$ cat config.mk
export PLATFORM = ihp-sg13g2
export DESIGN_NAME = fifo_stream_reader
export DESIGN_NICKNAME = d
export VERILOG_FILES = /design/src/rtl/fifo_reader_pkg.sv /design/src/rtl/fifo_stream_reader_skid_buf.sv /design/src/rtl/fifo_stream_reader.sv
export SDC_FILE = /design/constraint.sdc
export NUM_CORES = 1
export LEC_CHECK = 0
export BUFFER_PORTS_ARGS = -buffer_cell sg13g2_buf_2
export CAP_MARGIN = 20
export CORE_MARGIN = 35
export CORE_UTILIZATION = 35
export CTS_CLUSTER_DIAMETER = 120
export CTS_CLUSTER_SIZE = 8
export DETAILED_ROUTE_END_ITERATION = 16
export GPL_TIMING_DRIVEN = 0
export PLACE_DENSITY_LB_ADDON = 0.05
export SETUP_SLACK_MARGIN = 0.3
export SLEW_MARGIN = 40
export SYNTH_ARGS = -nofsm -noshare
export SYNTH_HDL_FRONTEND = slang
export SYNTH_SLANG_ARGS = --single-unit
$ cat constraint.sdc
create_clock -name clk -period 1.95 [get_ports clk]
set_clock_uncertainty 0.15 [all_clocks]
set_input_delay 0.0975 -clock clk [delete_from_list [all_inputs] [get_ports clk]]
set_output_delay 0.0975 -clock clk [all_outputs]
set_load 0.01 [all_outputs]
$ cat src/rtl/fifo_reader_pkg.sv
// Shared types and default sizes for the sync_fifo_16_16 read-side stream master.
package fifo_reader_pkg;

    typedef enum logic [1:0] {
        IDLE = 2'd0,
        RUN  = 2'd1,
        STOP = 2'd2
    } state_t;

    localparam int FIFO_DATA_WIDTH = 16;
    localparam int FIFO_BUF_DEPTH  = 3;
    localparam int FIFO_CNT_WIDTH  = 16;

endpackage

$ cat src/rtl/fifo_stream_reader_skid_buf.sv
// Circular skid buffer: pushes land at tail, head entry is presented until popped.
module skid_buf
    import fifo_reader_pkg::*;
#(
    parameter int DATA_WIDTH = FIFO_DATA_WIDTH,
    parameter int BUF_DEPTH  = FIFO_BUF_DEPTH,
    localparam int PTR_W     = $clog2(BUF_DEPTH),
    localparam int OCC_W     = $clog2(BUF_DEPTH + 1)
) (
    input  logic                  clk,
    input  logic                  rst_,
    input  logic                  push,
    input  logic [DATA_WIDTH-1:0] push_data,
    input  logic                  pop,
    output logic [DATA_WIDTH-1:0] head_data,
    output logic [OCC_W-1:0]      occupancy
);

    logic [DATA_WIDTH-1:0] mem [BUF_DEPTH];
    logic [PTR_W-1:0]      head;
    logic [PTR_W-1:0]      tail;
    logic                  pop_ok;

    function automatic logic [PTR_W-1:0] ptr_next(input logic [PTR_W-1:0] p);
        return (p == PTR_W'(BUF_DEPTH - 1)) ? '0 : p + PTR_W'(1);
    endfunction

    assign pop_ok = pop && (occupancy != '0);

    always_ff @(posedge clk) begin
        if (!rst_) begin
            head      <= '0;
            tail      <= '0;
            occupancy <= '0;
        end else begin
            if (push)
                tail <= ptr_next(tail);
            if (pop_ok)
                head <= ptr_next(head);
            case ({push, pop_ok})
                2'b10:   occupancy <= occupancy + OCC_W'(1);
                2'b01:   occupancy <= occupancy - OCC_W'(1);
                default: occupancy <= occupancy;
            endcase
        end
    end

    // Storage is data-only; stale entries are never visible because head_data is gated.
    always_ff @(posedge clk) begin
        if (push)
            mem[tail] <= push_data;
    end

    assign head_data = (occupancy != '0) ? mem[head] : '0;

endmodule

$ cat src/rtl/fifo_stream_reader.sv
// Drains sync_fifo_16_16 into a valid/ready stream at one word per cycle.
module fifo_stream_reader
    import fifo_reader_pkg::*;
#(
    parameter int DATA_WIDTH = FIFO_DATA_WIDTH,
    parameter int BUF_DEPTH  = FIFO_BUF_DEPTH,
    parameter int CNT_WIDTH  = FIFO_CNT_WIDTH
) (
    input  logic                  clk,
    input  logic                  rst_,
    input  logic                  en,
    input  logic                  fifo_empty,
    input  logic [DATA_WIDTH-1:0] fifo_data_out,
    output logic                  fifo_read,
    output logic [DATA_WIDTH-1:0] m_data,
    output logic                  m_valid,
    input  logic                  m_ready,
    output logic                  busy,
    output logic [CNT_WIDTH-1:0]  word_count
);

    localparam int OCC_W = $clog2(BUF_DEPTH + 1);

    state_t           state;
    state_t           state_nxt;
    logic             inflight;
    logic             issue_en;
    logic [OCC_W-1:0] occupancy;
    logic [OCC_W:0]   committed;
    logic             handshake;

    always_ff @(posedge clk) begin
        if (!rst_)
            state <= IDLE;
        else
            state <= state_nxt;
    end

    // STOP lasts one cycle: no reads are issued there, so any word still in
    // flight lands during that cycle.
    always_comb begin
        state_nxt = state;
        case (state)
            IDLE: if (en) state_nxt = RUN;
            RUN:  if (!en) state_nxt = (inflight || fifo_read) ? STOP : IDLE;
            STOP: state_nxt = en ? RUN : IDLE;
            default: state_nxt = IDLE;
        endcase
    end

    always_comb begin
        issue_en = (state == RUN);
    end

    // Reserve a buffer slot for every word already requested so the landing
    // word always has room, independent of m_ready.
    assign committed = {1'b0, occupancy} + (OCC_W + 1)'(inflight);
    assign fifo_read = issue_en && !fifo_empty && (committed < (OCC_W + 1)'(BUF_DEPTH));

    always_ff @(posedge clk) begin
        if (!rst_)
            inflight <= 1'b0;
        else
            inflight <= fifo_read;
    end

    skid_buf #(
        .DATA_WIDTH (DATA_WIDTH),
        .BUF_DEPTH  (BUF_DEPTH)
    ) u_buf (
        .clk       (clk),
        .rst_      (rst_),
        .push      (inflight),
        .push_data (fifo_data_out),
        .pop       (handshake),
        .head_data (m_data),
        .occupancy (occupancy)
    );

    assign m_valid   = (occupancy != '0);
    assign handshake = m_valid && m_ready;

    always_ff @(posedge clk) begin
        if (!rst_)
            word_count <= '0;
        else if (handshake)
            word_count <= word_count + CNT_WIDTH'(1);
    end

    assign busy = (state != IDLE) || (occupancy != '0) || inflight;

endmodule

$ cat ihp-sg13g2_excerpts/config.mk
# From ihp-sg13g2/config.mk (excerpt)
# A value set with ?= is a default, which the design's own settings replace.
export DONT_USE_CELLS += \
sg13g2_lgcp_1 \
sg13g2_sighold \
sg13g2_slgcp_1 \
sg13g2_dfrbp_2
export IO_PLACER_V ?= Metal2
export IO_PLACER_H ?= Metal3
export CORE_MARGIN ?= 17.5
export PLACE_DENSITY ?= 0.65
export MIN_ROUTING_LAYER    ?= Metal2
export MAX_ROUTING_LAYER    ?= Metal5
$ cat ihp-sg13g2_excerpts/tech.lef
# From ihp-sg13g2/lef/sg13g2_tech.lef (excerpt)
LAYER Metal2
  TYPE ROUTING ;
  DIRECTION VERTICAL ;
  PITCH 0.48 ;
  WIDTH 0.20 ;
END Metal2
LAYER Metal3
  TYPE ROUTING ;
  DIRECTION HORIZONTAL ;
  PITCH 0.42 ;
  WIDTH 0.20 ;
END Metal3
LAYER Metal4
  TYPE ROUTING ;
  DIRECTION VERTICAL ;
  PITCH 0.48 ;
  WIDTH 0.20 ;
END Metal4
LAYER Metal5
  TYPE ROUTING ;
  DIRECTION HORIZONTAL ;
  PITCH 0.42 ;
  WIDTH 0.20 ;
END Metal5
# From ihp-sg13g2/lef/sg13g2_stdcell.lef (excerpt)
SITE CoreSite
  CLASS CORE ;
  SIZE 0.48 BY 3.78 ;
END CoreSite
$ cat ihp-sg13g2_excerpts/setRC.tcl
# From ihp-sg13g2/setRC.tcl (excerpt)
# kohm/um and pF/um, for estimates until the routed wires are extracted.
set_layer_rc -layer Metal2 -resistance 2.53519E-03 -capacitance 1.69121E-04
set_layer_rc -layer Metal3 -resistance 1.54329E-03 -capacitance 1.82832E-04
set_layer_rc -layer Metal4 -resistance 6.31424E-04 -capacitance 1.66454E-04
set_layer_rc -layer Metal5 -resistance 6.84051E-04 -capacitance 8.57431E-05
set_wire_rc -signal -resistance 2.07259E-03 -capacitance 1.73072E-04
set_wire_rc -clock -resistance 2.48603E-03 -capacitance 1.44812E-04
$ cat ihp-sg13g2_excerpts/cells.lib
/* An excerpt, not the whole library; the values are those that the flow read. It holds, for a
   selection of cell families, the type with the most instances after synthesis of the first run. It
   also covers part of the worst setup path after synthesis of the first run. Some of that path's
   arcs have their delay table, with only the index points near the path's slews and loads.
   Everything else is left out. */
/* ihp-sg13g2/lib/sg13g2_stdcell_typ_1p20V_25C.lib */
library (sg13g2_stdcell_typ_1p20V_25C) {
  delay_model : table_lookup;
  capacitive_load_unit (1,pf);
  leakage_power_unit : "1pW";
  time_unit : "1ns";
  voltage_unit : "1V";
  nom_temperature : 25;
  nom_voltage : 1.2;
  operating_conditions (sg13g2_stdcell_typ_1p20V_25C) {
    process : 1;
    temperature : 25;
    voltage : 1.2;
  }
  lu_table_template (TIMING_DELAY_7x7ds1) {
    variable_1 : input_net_transition;
    variable_2 : total_output_net_capacitance;
  }
  cell (sg13g2_buf_4) {
    area : 14.5152;
    pin (X) {
      direction : "output";
      function : "A";
      max_capacitance : 1.2;
      timing () {
        related_pin : "A";
        timing_sense : positive_unate;
        timing_type : combinational;
        cell_fall (TIMING_DELAY_7x7ds1) {
          index_1 ("0.0186, 0.0966");
          index_2 ("0.001, 0.0936");
          values ( \
            "0.0624446, 0.126646", \
            "0.0998451, 0.165055" \
          );
        }
      }
    }
    pin (A) {
      direction : "input";
      capacitance : 0.00370215;
    }
  }
  cell (sg13g2_dfrbpq_1) {
    area : 48.9888;
    cell_leakage_power : 510.516;
    pin (Q) {
      direction : "output";
      function : "IQ";
      max_capacitance : 0.3;
      timing () {
        related_pin : "CLK";
        timing_sense : non_unate;
        timing_type : rising_edge;
        cell_rise (TIMING_DELAY_7x7ds1) {
          index_1 ("0.0186, 0.0966, 0.174");
          index_2 ("0.001, 0.0234");
          values ( \
            "0.156312, 0.221556", \
            "0.193883, 0.259702", \
            "0.219552, 0.28525" \
          );
        }
      }
    }
    pin (CLK) {
      direction : "input";
      capacitance : 0.00276968;
    }
    pin (D) {
      direction : "input";
      capacitance : 0.00141962;
    }
    pin (RESET_B) {
      direction : "input";
      capacitance : 0.00508666;
    }
    ff (IQ,IQN) {
      clear : "RESET_B'";
      clocked_on : "CLK";
      next_state : "D";
    }
  }
  cell (sg13g2_mux2_1) {
    area : 18.144;
    cell_leakage_power : 246.339;
    pin (X) {
      direction : "output";
      function : "(!S*A0)+(S*A1)";
      max_capacitance : 0.3;
    }
    pin (A0) {
      direction : "input";
      capacitance : 0.00278055;
    }
    pin (A1) {
      direction : "input";
      capacitance : 0.00288461;
    }
    pin (S) {
      direction : "input";
      capacitance : 0.00505031;
    }
  }
  cell (sg13g2_nand3b_1) {
    area : 12.7008;
    pin (Y) {
      direction : "output";
      function : "!(!A_N*B*C)";
      max_capacitance : 0.3;
      timing () {
        related_pin : "A_N";
        timing_sense : positive_unate;
        timing_type : combinational;
        cell_fall (TIMING_DELAY_7x7ds1) {
          index_1 ("0.0186, 0.0966");
          index_2 ("0.001, 0.0234");
          values ( \
            "0.0761481, 0.214057", \
            "0.107709, 0.245637" \
          );
        }
      }
    }
    pin (A_N) {
      direction : "input";
      capacitance : 0.00222256;
    }
    pin (B) {
      direction : "input";
      capacitance : 0.00297309;
    }
    pin (C) {
      direction : "input";
      capacitance : 0.00298984;
    }
  }
  cell (sg13g2_nor2_1) {
    area : 7.2576;
    cell_leakage_power : 82.9235;
    pin (Y) {
      direction : "output";
      function : "!(A+B)";
      max_capacitance : 0.3;
    }
    pin (A) {
      direction : "input";
      capacitance : 0.00304068;
    }
    pin (B) {
      direction : "input";
      capacitance : 0.00291906;
    }
  }
  cell (sg13g2_o21ai_1) {
    area : 9.072;
    cell_leakage_power : 126.64;
    pin (Y) {
      direction : "output";
      function : "!((A1+A2)*B1)";
      max_capacitance : 0.3;
    }
    pin (A1) {
      direction : "input";
      capacitance : 0.00337155;
    }
    pin (A2) {
      direction : "input";
      capacitance : 0.0033406;
    }
    pin (B1) {
      direction : "input";
      capacitance : 0.00320963;
    }
  }
  cell (sg13g2_or4_1) {
    area : 14.5152;
    pin (X) {
      direction : "output";
      function : "(A+B+C+D)";
      max_capacitance : 0.3;
      timing () {
        related_pin : "B";
        timing_sense : positive_unate;
        timing_type : combinational;
        cell_fall (TIMING_DELAY_7x7ds1) {
          index_1 ("0.0186, 0.0966, 0.174");
          index_2 ("0.001, 0.0234");
          values ( \
            "0.181325, 0.268258", \
            "0.207851, 0.294941", \
            "0.227657, 0.315357" \
          );
        }
      }
    }
    pin (A) {
      direction : "input";
      capacitance : 0.00258785;
    }
    pin (B) {
      direction : "input";
      capacitance : 0.00249715;
    }
    pin (C) {
      direction : "input";
      capacitance : 0.00246439;
    }
    pin (D) {
      direction : "input";
      capacitance : 0.00238229;
    }
  }
}
# The excerpt's cells in the synthesized netlist of the first run
[synth_cells_by_type] cell_type="dfrbpq_1" n=75 area_um2=3674.2
[synth_cells_by_type] cell_type="mux2_1" n=64 area_um2=1161.2
[synth_cells_by_type] cell_type="nor2_1" n=31 area_um2=225.0
[synth_cells_by_type] cell_type="o21ai_1" n=27 area_um2=244.9
[synth_cells_by_type] cell_type="nand3b_1" n=3 area_um2=38.1
[synth_cells_by_type] cell_type="or4_1" n=2 area_um2=29.0
[synth_cells_by_type] cell_type="buf_4" n=1 area_um2=14.5
[synth_cells_by_type] cell_type="types not in the excerpt (21)" n=105 area_um2=1036.0
[synth_cells_by_type] cell_type="all cells" n=308 area_um2=6423.0

# Slew, load and delay along the worst setup path after synthesis of the first run
# Ideal clock, no wire load.
[synth_launch] path_kind="reg2reg" launch_clock_arrival_ns=0.0000
[synth_path_arcs] cell_type="dfrbpq_1" pins="CLK->Q" edges="rise->rise" input_transition_ns=0.0000 fanout=4 load_pF=0.0218 cell_delay_ns=0.2080 t_out_ns=0.2080
[synth_path_arcs] cell_type="nand4_1" pins="C->Y" edges="rise->fall" input_transition_ns=0.0972 fanout=4 load_pF=0.0116 cell_delay_ns=0.1914 t_out_ns=0.3994
[synth_path_arcs] cell_type="or4_1" pins="B->X" edges="fall->fall" input_transition_ns=0.1692 fanout=1 load_pF=0.0036 cell_delay_ns=0.2364 t_out_ns=0.6357
[synth_path_arcs] cell_type="buf_4" pins="A->X" edges="fall->fall" input_transition_ns=0.0447 fanout=8 load_pF=0.0340 cell_delay_ns=0.0980 t_out_ns=0.7337
[synth_path_arcs] cell_type="buf_16" pins="A->X" edges="fall->fall" input_transition_ns=0.0411 fanout=10 load_pF=0.0334 cell_delay_ns=0.0796 t_out_ns=0.8133
[synth_path_arcs] cell_type="nand3b_1" pins="A_N->Y" edges="fall->fall" input_transition_ns=0.0230 fanout=1 load_pF=0.0030 cell_delay_ns=0.0902 t_out_ns=0.9036
[synth_path_arcs] cell_type="a21oi_1" pins="A2->Y" edges="fall->rise" input_transition_ns=0.0574 fanout=1 load_pF=0.0014 cell_delay_ns=0.0714 t_out_ns=0.9750
[synth_path_end] arrival_time_ns=0.9750 required_ns=1.6738 setup_slack_ns=0.6988

==> results.py, run 1 <==
metrics = {
    "synthesis": {
        "synth_comb_area_leader": "multiplexers",
        "syn_area_per_cell_sq_um": 20.9,
        "synthSimpleGateAreaFrac_pct": 12.9,
        "synthTopCellsByArea": "dfrbpq_1 (57%), mux2_1 (18%), o21ai_1 (3.8%)",
        "netlist_top_cells_count": "dfrbpq_1 (75), mux2_1 (64), nor2_1 (31)",
        "synthXorXnorAreaFrac_pct": 2.03,
        "yosysWarnings": 1,
        "ys.flop_type": "dfrbpq_1",
        "syn_area_sq_um": 6420,
        "yosys_register_bits": 75,
        "synth.most_common_cell": "dfrbpq_1",
        "synth_compound_area_share_pct": 5.93,
        "yosysUniqueCellTypes": 28,
        "synth_top_area_share_pct": 57.2,
        "synth_mux_area_share_pct": 18.1,
        "synth-seq-area-share_pct": 57.2,
        "synth_top_area_cell": "dfrbpq_1",
        "synthCells": 308,
    },
    "timing": {
        "fmax_mhz": 650,
        "relSlewSlack_pct": 89.5,
        "drv_slew": 0,
        "setup_viol": 0,
        "grt_setup_unrepaired": "true",
        "hold_viol": 0,
        "tightestPinTransition_ns": 0.263,
        "fin_crit_sh_pct": 78.9,
        "drv_fanout": 1,
        "setup_tns_ns": 0,
        "post-route-min-period_ns": 1.54,
    },
    "cts": {
        "htreeDepth": 4,
        "path_clk_slew_ns": 0.03,
        "cts_buffer_depth": 2,
        "clk-insertion-delay-late_ns": 0.34,
        "cts_buffers": 17,
        "cts_tree": "built",
        "cts_num_sinks": 75,
        "clock-root-buffer": "buf_4",
    },
    "setup_path": {
        "r2r_cells": 9,
        "cp_max_fo": 8,
        "crit-reg2reg-launch": "u_buf.occupancy[0]",
        "cp.required_ns": 2.01,
        "r2r_slack_ns": 0.41,
        "end_kind": "flop",
        "arrival_ns": 1.60,
        "cp-startpoint": "u_buf.occupancy[0]",
        "start_kind": "flop",
        "path_class": "flop to flop",
    },
    "drt": {
        "metal3_length_microns": 5560,
        "routed_via_density": 5.09,
        "drtIter0Drc": 121,
        "route.vias.total": 2531,
        "first_pass_iters": 4,
        "drc": 0,
        "wl_per_cell_microns": 25.5,
        "routed_wirelength_microns": 12700,
        "dr_wl_metal4_microns": 24,
        "wl_metal2_microns": 7070,
        "ant_nets": 0,
    },
    "finish": {
        "drive_above_1_share_pct": 17.3,
        "final_cell_area_sq_um": 8390,
        "n_antenna_cell": 0,
        "nets": 515,
        "syn_to_final_growth_pct": 30.6,
        "fillers": 1073,
        "utilization_pct": 46.8,
    },
    "grt": {
        "antenna_found_initial": 0,
        "grt_pass1_vias": 2786,
        "grt_overflow_total": 0,
        "grt_pass1_wl_microns": 18700,
        "grt_max_degree": 17,
        "track_usage_pct": 4.05,
    },
    "die": {
        "die-area_sq_um": 42200,
        "ioPinCount": 56,
        "start_util_pct": 35.9,
        "core_area_sq_um": 17900,
        "std_cell_rows": 35,
        "tapcell.inserted": 0,
        "die_height_microns": 205,
        "die-width_microns": 205,
    },
    "pwr": {
        "p_per_area_nw_per_um2": 428,
        "leakage_uw": 0.639,
        "ir_drop_mv": 3.28,
        "total_power_uw": 3590,
    },
    "min_path": {
        "hold_depth": 4,
        "hold_class": "primary input to flop",
        "hp-start": "en",
    },
    "flow_run": {
        "drv_cap": 0,
    },
    "run_status": {
        "status": "finished, violations left",
        "violations": "max-fanout violations",
    },
    "place": {
        "placed_cell_area_sq_um": 7550,
        "dpl.hpwl_microns": 9460,
        "routabilityCongestion": 0.490,
        "io_buffers": 55,
    },
}
-- registers in the layout, summed over array words and instances, names as in the netlist, named ones only --
| register | flops |
|---|---|
| state | 2 |
| word_count | 16 |
| u_buf.occupancy | 2 |
| u_buf.mem | 48 |
| inflight | 1 |
| u_buf.head | 2 |
| u_buf.tail | 2 |
-- through the flow --
step	hold slack, ns	cells	worst slack [ns]
after detailed placement	0.0788	449	0.139
final	0.146	497	0.412
after global placement	0.0759	437	0.439
after global routing	0.132	497	0.297
after CTS	0.125	493	0.303
after floorplan	0.00573	382	0.699
-- per-layer routing --
metal	part of all wire, %	global-route usage [%]
Metal3	44	6.88
Metal5	0	0
Metal4	0.19	0
Metal2	56	9.58
-- cell families (layout without fill, tap and decap cells) --
logic type                count (synthesis)  count (layout)
xor gates and xnor gates                  9               9
DFF                                      75              75
muxes                                    64              64
and+or+nand+nor                          90              90
other                                     1              75
buffers and inverters                    27             142
AOI/OAI and AO/OA                        42              42
-- final timing paths --
| check | end |
|---|---|
| max reg2reg | word_count[11] |
| min reg2reg | state[0] |
| min | state[0] |
| max | word_count[11] |
-- power by group --
group / switching [uW] / internal [uW] / total (uW)
Sequential: 45.4 / 2240 / 2280
Combinational: 93.0 / 168 / 261
Clock: 420 / 626 / 1050
-- placed cells by master (no fill, tap or decap), types with 5 or more instances in the layout --
cell / count
buf_1: 24
nand3_1: 5
inv_1: 15
dlygate4sd3_1: 21
buf_8: 18
nand2b_1: 16
dfrbpq_1: 74
tiehi: 75
nand2_1: 6
or3_1: 7
xnor2_1: 5
a21oi_1: 15
buf_2: 59
nor3_1: 5
nor2_1: 30
o21ai_1: 27
nand4_1: 5
mux2_1: 64
-- area by class of cell --
class	count	area (sq um)	share of cell area, %
inverters	10	54.4	0.649
repair buffers	93	994	11.9
clock buffers	17	392	4.67
clock inverters	5	27.2	0.324
tie cells	75	544	6.49
flip-flops and latches	75	3680	43.8
multi-input cells	205	2510	29.9
plain buffers	17	194	2.31
-- worst max-delay path, stage by stage (launching register included) --
cell	delay (ns)
dfrbpq_1	0.23
o21ai_1	0.08
buf_1	0.09
buf_2	0.12
or4_1	0.20
buf_4	0.11
buf_16	0.08
buf_1	0.15
nand3b_1	0.13
a21oi_1	0.08
-- timing repair --
item,in CTS,in global routing
endpoints found under the hold margin,63,0
gates resized for setup,7,4
hold buffers,21,0
pin swaps,1,2
setup buffers,1,4
endpoints found under the setup margin,18,16
No activity file was read; power rests on OpenSTA's default activity.
==> inputs of run 2 (changes only) <==
==> constraint.sdc (replaced) <==
create_clock -name clk -period 1.5 [get_ports clk]
set_clock_uncertainty 0.15 [all_clocks]
set_input_delay 0.075 -clock clk [delete_from_list [all_inputs] [get_ports clk]]
set_output_delay 0.075 -clock clk [all_outputs]
set_load 0.01 [all_outputs]
==> run 2 against run 1 <==
First-iteration DRC count shrank 17%. Die area is the same. Sequential share of layout area shrank 2.8 points. Hold slack lost 0.14 ns. Flip-flop and latch count is the same. Combinational power grew 36%. Total power grew 33%. Critical path depth shrank 2. Non-clock buffer count grew 13. Highest routed layer unchanged. Via count grew 3.4%. The run still ends with max-fanout violations unresolved. Register-to-register slack lost 0.23 ns. Design area grew 7.2%.
==> results.py, run 2 (synthesis results as in run 1) <==
metrics = {
    "run_status": {
        "status": "finished, violations left",
        "violations": "max-fanout violations",
    },
    "drt": {
        "first_pass_iters": 4,
        "wl_per_cell_microns": 25.3,
        "route.vias.total": 2617,
        "drc": 0,
        "ant_nets": 0,
        "routed_wirelength_microns": 13100,
        "drtIter0Drc": 100,
        "routed_via_density": 5.03,
    },
    "die": {
        "die-width_microns": 205,
        "core_area_sq_um": 17900,
        "start_util_pct": 35.9,
        "die-area_sq_um": 42200,
        "die_height_microns": 205,
        "ioPinCount": 56,
        "tapcell.inserted": 0,
        "std_cell_rows": 35,
    },
    "timing": {
        "setup_viol": 0,
        "grt_setup_unrepaired": "true",
        "fin_crit_sh_pct": 91.0,
        "fmax_mhz": 732,
        "hold_viol": 0,
        "setup_ws_ns": 0.135,
        "drv_fanout": 1,
        "tightestPinTransition_ns": 0.192,
        "relSlewSlack_pct": 92.3,
        "post-route-min-period_ns": 1.37,
        "drv_slew": 0,
    },
    "pwr": {
        "leakage_uw": 0.621,
        "seqPwrFrac_pct": 62.1,
        "switchingPower_uw": 747,
        "p_sw_share_pct": 15.6,
        "p_comb_share_pct": 7.4,
        "ir_drop_mv": 5.99,
        "p_per_area_nw_per_um2": 531,
        "clkPwrFrac_pct": 30.4,
        "internal-power_uw": 4030,
    },
    "flow_run": {
        "drv_cap": 0,
    },
    "finish": {
        "drive_above_1_share_pct": 23.1,
        "largest_register": "u_buf.mem",
        "final_cell_mix": "tiehi (75), dfrbpq_1 (68), mux2_1 (64), buf_2 (61), buf_8 (32)",
        "largest_reg_flops": 48,
        "top_regs": "u_buf.mem x48, word_count x16",
        "utilization_pct": 50.2,
        "syn_to_final_growth_pct": 39.9,
        "stdcell_count": 520,
        "nets": 528,
        "layout_commonest_cell": "tiehi",
        "n_antenna_cell": 0,
    },
    "place": {
        "io_buffers": 55,
        "routabilityCongestion": 0.489,
        "dpl.hpwl_microns": 9610,
        "dpl.cell_count": 449,
        "pre_cts_slack_ns": -0.327,
    },
    "setup_path": {
        "cp.depth": 7,
        "end_kind": "primary output",
        "critPathSlowestCell": "dfrbpq_2",
        "cp_cell_sequence": "buf_8 > buf_16 > buf_16 > mux2_1 > o21ai_1 > nor2_1 > buf_2",
        "cp.required_ns": 1.27,
        "timing.critical_path.slowest_cell_delay_ns": 0.19,
        "start_kind": "flop",
        "r2r_slack_ns": 0.18,
        "arrival_ns": 1.14,
        "cp_max_fo": 8,
        "path_common_cell": "buf_16",
        "r2r_cells": 9,
        "worst-path-buf-inv": 4,
        "critPathTopFamily": "buffers and inverters",
        "path_class": "flop to primary output",
    },
    "min_path": {
        "hold_depth": 6,
        "hold_class": "primary input to flop",
    },
    "grt": {
        "antenna_found_initial": 0,
        "track_usage_pct": 4.25,
        "grt_pass1_wl_microns": 19700,
        "grt_overflow_total": 0,
        "grt_max_degree": 17,
        "grt_pass1_vias": 2865,
    },
    "cts": {
        "cts_num_sinks": 75,
        "clock-root-buffer": "buf_4",
        "htreeDepth": 4,
        "path_clk_slew_ns": 0.03,
        "cts_buffer_depth": 2,
        "clk-insertion-delay-late_ns": 0.33,
        "cts_buffers": 17,
        "cts_tree": "built",
    },
}
==> run 2: final timing paths <==
| kind | endpoint | start |
|---|---|---|
| max | m_data[13] | flop |
| min | u_buf.head[0] | m_ready |
| max reg2reg | word_count[11] | u_buf.occupancy[0] |
| min reg2reg | state[1] | state[0] |
==> run 2: per-stage QoR <==
step / cell area (sq um) / power [uW] / setup TNS, ns / hold WS [ns]
2_1_floorplan: 6970 / 3210 / 0 / -0.0168
3_3_place_gp: 7470 / 3290 / -0.272 / 0.0534
3_5_place_dp: 7550 / 3300 / -4.16 / 0.0576
4_1_cts: 8850 / 4820 / 0 / -0.00291
5_1_grt: 8990 / 4940 / 0 / 0.0293
6_report: 8990 / 4770 / 0 / 0.00473
==> run 2: power by group through the flow <==
stage | Clock (uW) | Combinational [uW] | Sequential, uW
finish | 1450 | 355 | 2970
global route | 1570 | 392 | 2980
CTS | 1490 | 356 | 2970
detailed placement | 0 | 304 | 2990
global placement | 0 | 299 | 2990
floorplan | 0 | 236 | 2970
==> run 2: worst reg2reg max path: stages, from the launching register on <==
cell and delay [ns]:
dfrbpq_2 0.20, o21ai_1 0.07, buf_2 0.09, buf_8 0.07
or4_1 0.20, buf_8 0.09, buf_16 0.07, buf_16 0.07
nand3b_1 0.09, a21oi_1 0.08
==> run 2: final cells by class <==
cell class	count	area, sq um
sequential	75	3690
timing repair buffer	106	1360
fill	1021	8920
inverter	10	58.1
clock inverter	5	27.2
buffer	17	327
tie	75	544
multi-input combinational	205	2520
clock buffer	27	464
==> run 2: repair_timing <==
action                                  4_1_cts  5_1_grt
hold endpoints to repair                     61        0
hold buffers                                 20        0
cloned                                        0        0
endpoints found under the setup margin       66       53
gates resized for setup                      60       14
setup buffers                                16        3
pin swaps                                    26       22
==> run 2: routing by layer <==
| metal | wire length (microns) | up-vias | GRT usage, % | share of wire, % |
|---|---|---|---|---|
| Metal4 | 89 | 0 | 0 | 0.68 |
| Metal2 | 7260 | 1134 | 10.4 | 55 |
| Metal5 | 0 | - | 0 | 0 |
| Metal1 | - | 1467 | - | - |
| Metal3 | 5790 | 16 | 6.95 | 44 |
==> inputs of run 3 (changes only) <==
==> constraint.sdc (replaced) <==
create_clock -name clk -period 1.6 [get_ports clk]
set_clock_uncertainty 0.15 [all_clocks]
set_input_delay 0.08 -clock clk [delete_from_list [all_inputs] [get_ports clk]]
set_output_delay 0.08 -clock clk [all_outputs]
set_load 0.01 [all_outputs]
==> run 3 against run 2 <==
The flow still finishes with violations (max-fanout violations). Design area decreased by 2.1%. Clock-buffer cell count fell by 10. Flip-flop and latch count did not move. Via count fell by 1.2%. Core utilization shrank 1.0 points. First-iteration DRC count is 25% lower. Combinational power shrank 7.3%. Total power shrank 8.2%.
==> results.py, run 3 (synthesis results as in run 1) <==
metrics = {
    "run_status": {
        "status": "finished, violations left",
        "violations": "max-fanout violations",
    },
    "grt": {
        "grt_pass1_wl_microns": 19200,
        "grt_max_degree": 17,
        "track_usage_pct": 4.15,
        "antenna_found_initial": 0,
        "grt_overflow_total": 0,
        "grt_pass1_vias": 2845,
    },
    "pwr": {
        "leakage_uw": 0.626,
        "ir_drop_mv": 5.49,
        "p_per_area_nw_per_um2": 498,
    },
    "setup_path": {
        "cp.required_ns": 1.37,
        "critPathSlowestCell": "dfrbpq_2",
        "path_class": "flop to primary output",
        "critPathTopFamily": "buffers and inverters",
        "arrival_ns": 1.12,
        "end_kind": "primary output",
        "start_kind": "flop",
        "cp_max_fo": 3,
        "worst-path-buf-inv": 4,
        "timing.critical_path.slowest_cell_delay_ns": 0.19,
        "cp_cell_sequence": "buf_8 > buf_16 > buf_1 > mux2_1 > o21ai_1 > nor2_1 > buf_2",
    },
    "finish": {
        "final_cell_area_sq_um": 8800,
        "n_antenna_cell": 0,
        "drive_above_1_share_pct": 22.1,
        "largest_register": "u_buf.mem",
        "fillers": 1046,
        "stdcell_count": 511,
        "largest_reg_flops": 48,
        "layout_commonest_cell": "tiehi",
        "final_cell_mix": "tiehi (75), dfrbpq_1 (67), buf_2 (64), mux2_1 (64), nor2_1 (30)",
        "syn_to_final_growth_pct": 37.1,
        "top_regs": "u_buf.mem x48, word_count x16",
        "utilization_pct": 49.2,
        "nets": 529,
    },
    "die": {
        "core_area_sq_um": 17900,
        "tapcell.inserted": 0,
        "std_cell_rows": 35,
        "ioPinCount": 56,
        "die-area_sq_um": 42200,
        "die-width_microns": 205,
        "die_height_microns": 205,
        "start_util_pct": 35.9,
    },
    "drt": {
        "first_pass_iters": 4,
        "routed_via_density": 5.06,
        "route.vias.total": 2585,
        "ant_nets": 0,
        "metal3_length_microns": 5670,
        "drc": 0,
        "routed_wirelength_microns": 12900,
        "wl_per_cell_microns": 25.3,
        "dr_wl_metal4_microns": 31,
        "wl_metal2_microns": 7250,
        "drtIter0Drc": 75,
    },
    "timing": {
        "fmax_mhz": 740,
        "fin_crit_sh_pct": 84.5,
        "drv_slew": 0,
        "drv_fanout": 1,
        "setup_viol": 0,
        "post-route-min-period_ns": 1.35,
        "fin_hold_ws_ns": 0.0117,
        "grt_setup_unrepaired": "true",
        "relSlewSlack_pct": 89.6,
        "tightestPinTransition_ns": 0.260,
        "hold_viol": 0,
    },
    "place": {
        "dpl.cell_count": 449,
        "placed_cell_area_sq_um": 7550,
        "dpl.hpwl_microns": 9460,
        "io_buffers": 55,
        "routabilityCongestion": 0.490,
    },
    "cts": {
        "cts_tree": "built",
        "clk-insertion-delay-late_ns": 0.33,
        "htreeDepth": 4,
        "cts_buffers": 17,
        "cts_buffer_depth": 2,
        "clock-root-buffer": "buf_4",
        "cts_num_sinks": 75,
        "path_clk_slew_ns": 0.03,
    },
    "min_path": {
        "hold_class": "primary input to flop",
    },
    "flow_run": {
        "drv_cap": 0,
    },
}
-- run 3: changes by cell type in the layout (fill, tap and decap cells not counted) --
cell / change
a21oi_2: +1
buf_1: -3
nor3_1: +2
buf_2: +3
dlygate4sd3_1: +1
buf_8: -6
dfrbpq_1: -1
a21oi_1: -1
buf_4: -4
dfrbpq_2: +1
nor3_2: -2
-- run 3: through the flow --
| stage | TNS [ns] | total power [uW] | setup slack, ns |
|---|---|---|---|
| after floorplan | 0 | 3010 | 0.349 |
| after global routing | 0 | 4540 | 0.152 |
| after global placement | 0 | 3080 | 0.0886 |
| after detailed placement | -1.73 | 3090 | -0.211 |
| final | 0 | 4380 | 0.248 |
| after CTS | 0 | 4420 | 0.215 |
-- run 3: timing repair --
action / 4_1_cts / 5_1_grt
hold buffers: 21 / 0
gates cloned: 0 / 0
setup buffers: 12 / 7
hold endpoints to repair: 61 / 0
setup endpoints to repair: 63 / 34
pin swaps: 18 / 22
resized for setup: 53 / 8
-- run 3: final cells by class --
type	count	area, sq um	area share [%]
plain buffers	17	307	3.48
clock buffers	17	392	4.45
clock inverters	5	27.2	0.309
inverters	10	58.1	0.660
multi-input cells	205	2510	28.5
flip-flops and latches	75	3690	41.9
tie cells	75	544	6.18
repair buffers	107	1280	14.5
-- run 3: worst paths after layout --
kind | from | endpoint | slack [ns] | depth (start not counted)
setup / recovery | flop | m_data[7] | 0.25 | 7
hold / removal | m_ready | u_buf.head[0] | 0.01 | 6
setup reg to reg | u_buf.occupancy[1] | word_count[13] | 0.26 | 9
hold reg to reg | state[0] | state[0] | 0.15 | 1
-- run 3: layer usage --
metal	part of all wire, %	vias up	GRT usage, %
Metal3	44	9	7.00
Metal4	0.24	0	0
Metal5	0	-	0
Metal2	56	1122	9.87
Metal1	-	1454	-
-- run 3: worst reg2reg max path: stages (launching register included) --
cell,delay [ns]
dfrbpq_2,0.21
o21ai_1,0.08
buf_2,0.09
buf_8,0.07
or4_1,0.22
buf_8,0.10
buf_16,0.07
buf_16,0.07
o21ai_1,0.09
a21oi_1,0.07
-- run 3: report_power, final --
| part | internal, uW | switching, uW | total (uW) |
|---|---|---|---|
| Combinational | 214 | 115 | 329 |
| Sequential | 2730 | 54.7 | 2780 |
| Clock | 762 | 512 | 1270 |
| Total | 3700 | 681 | 4380 |
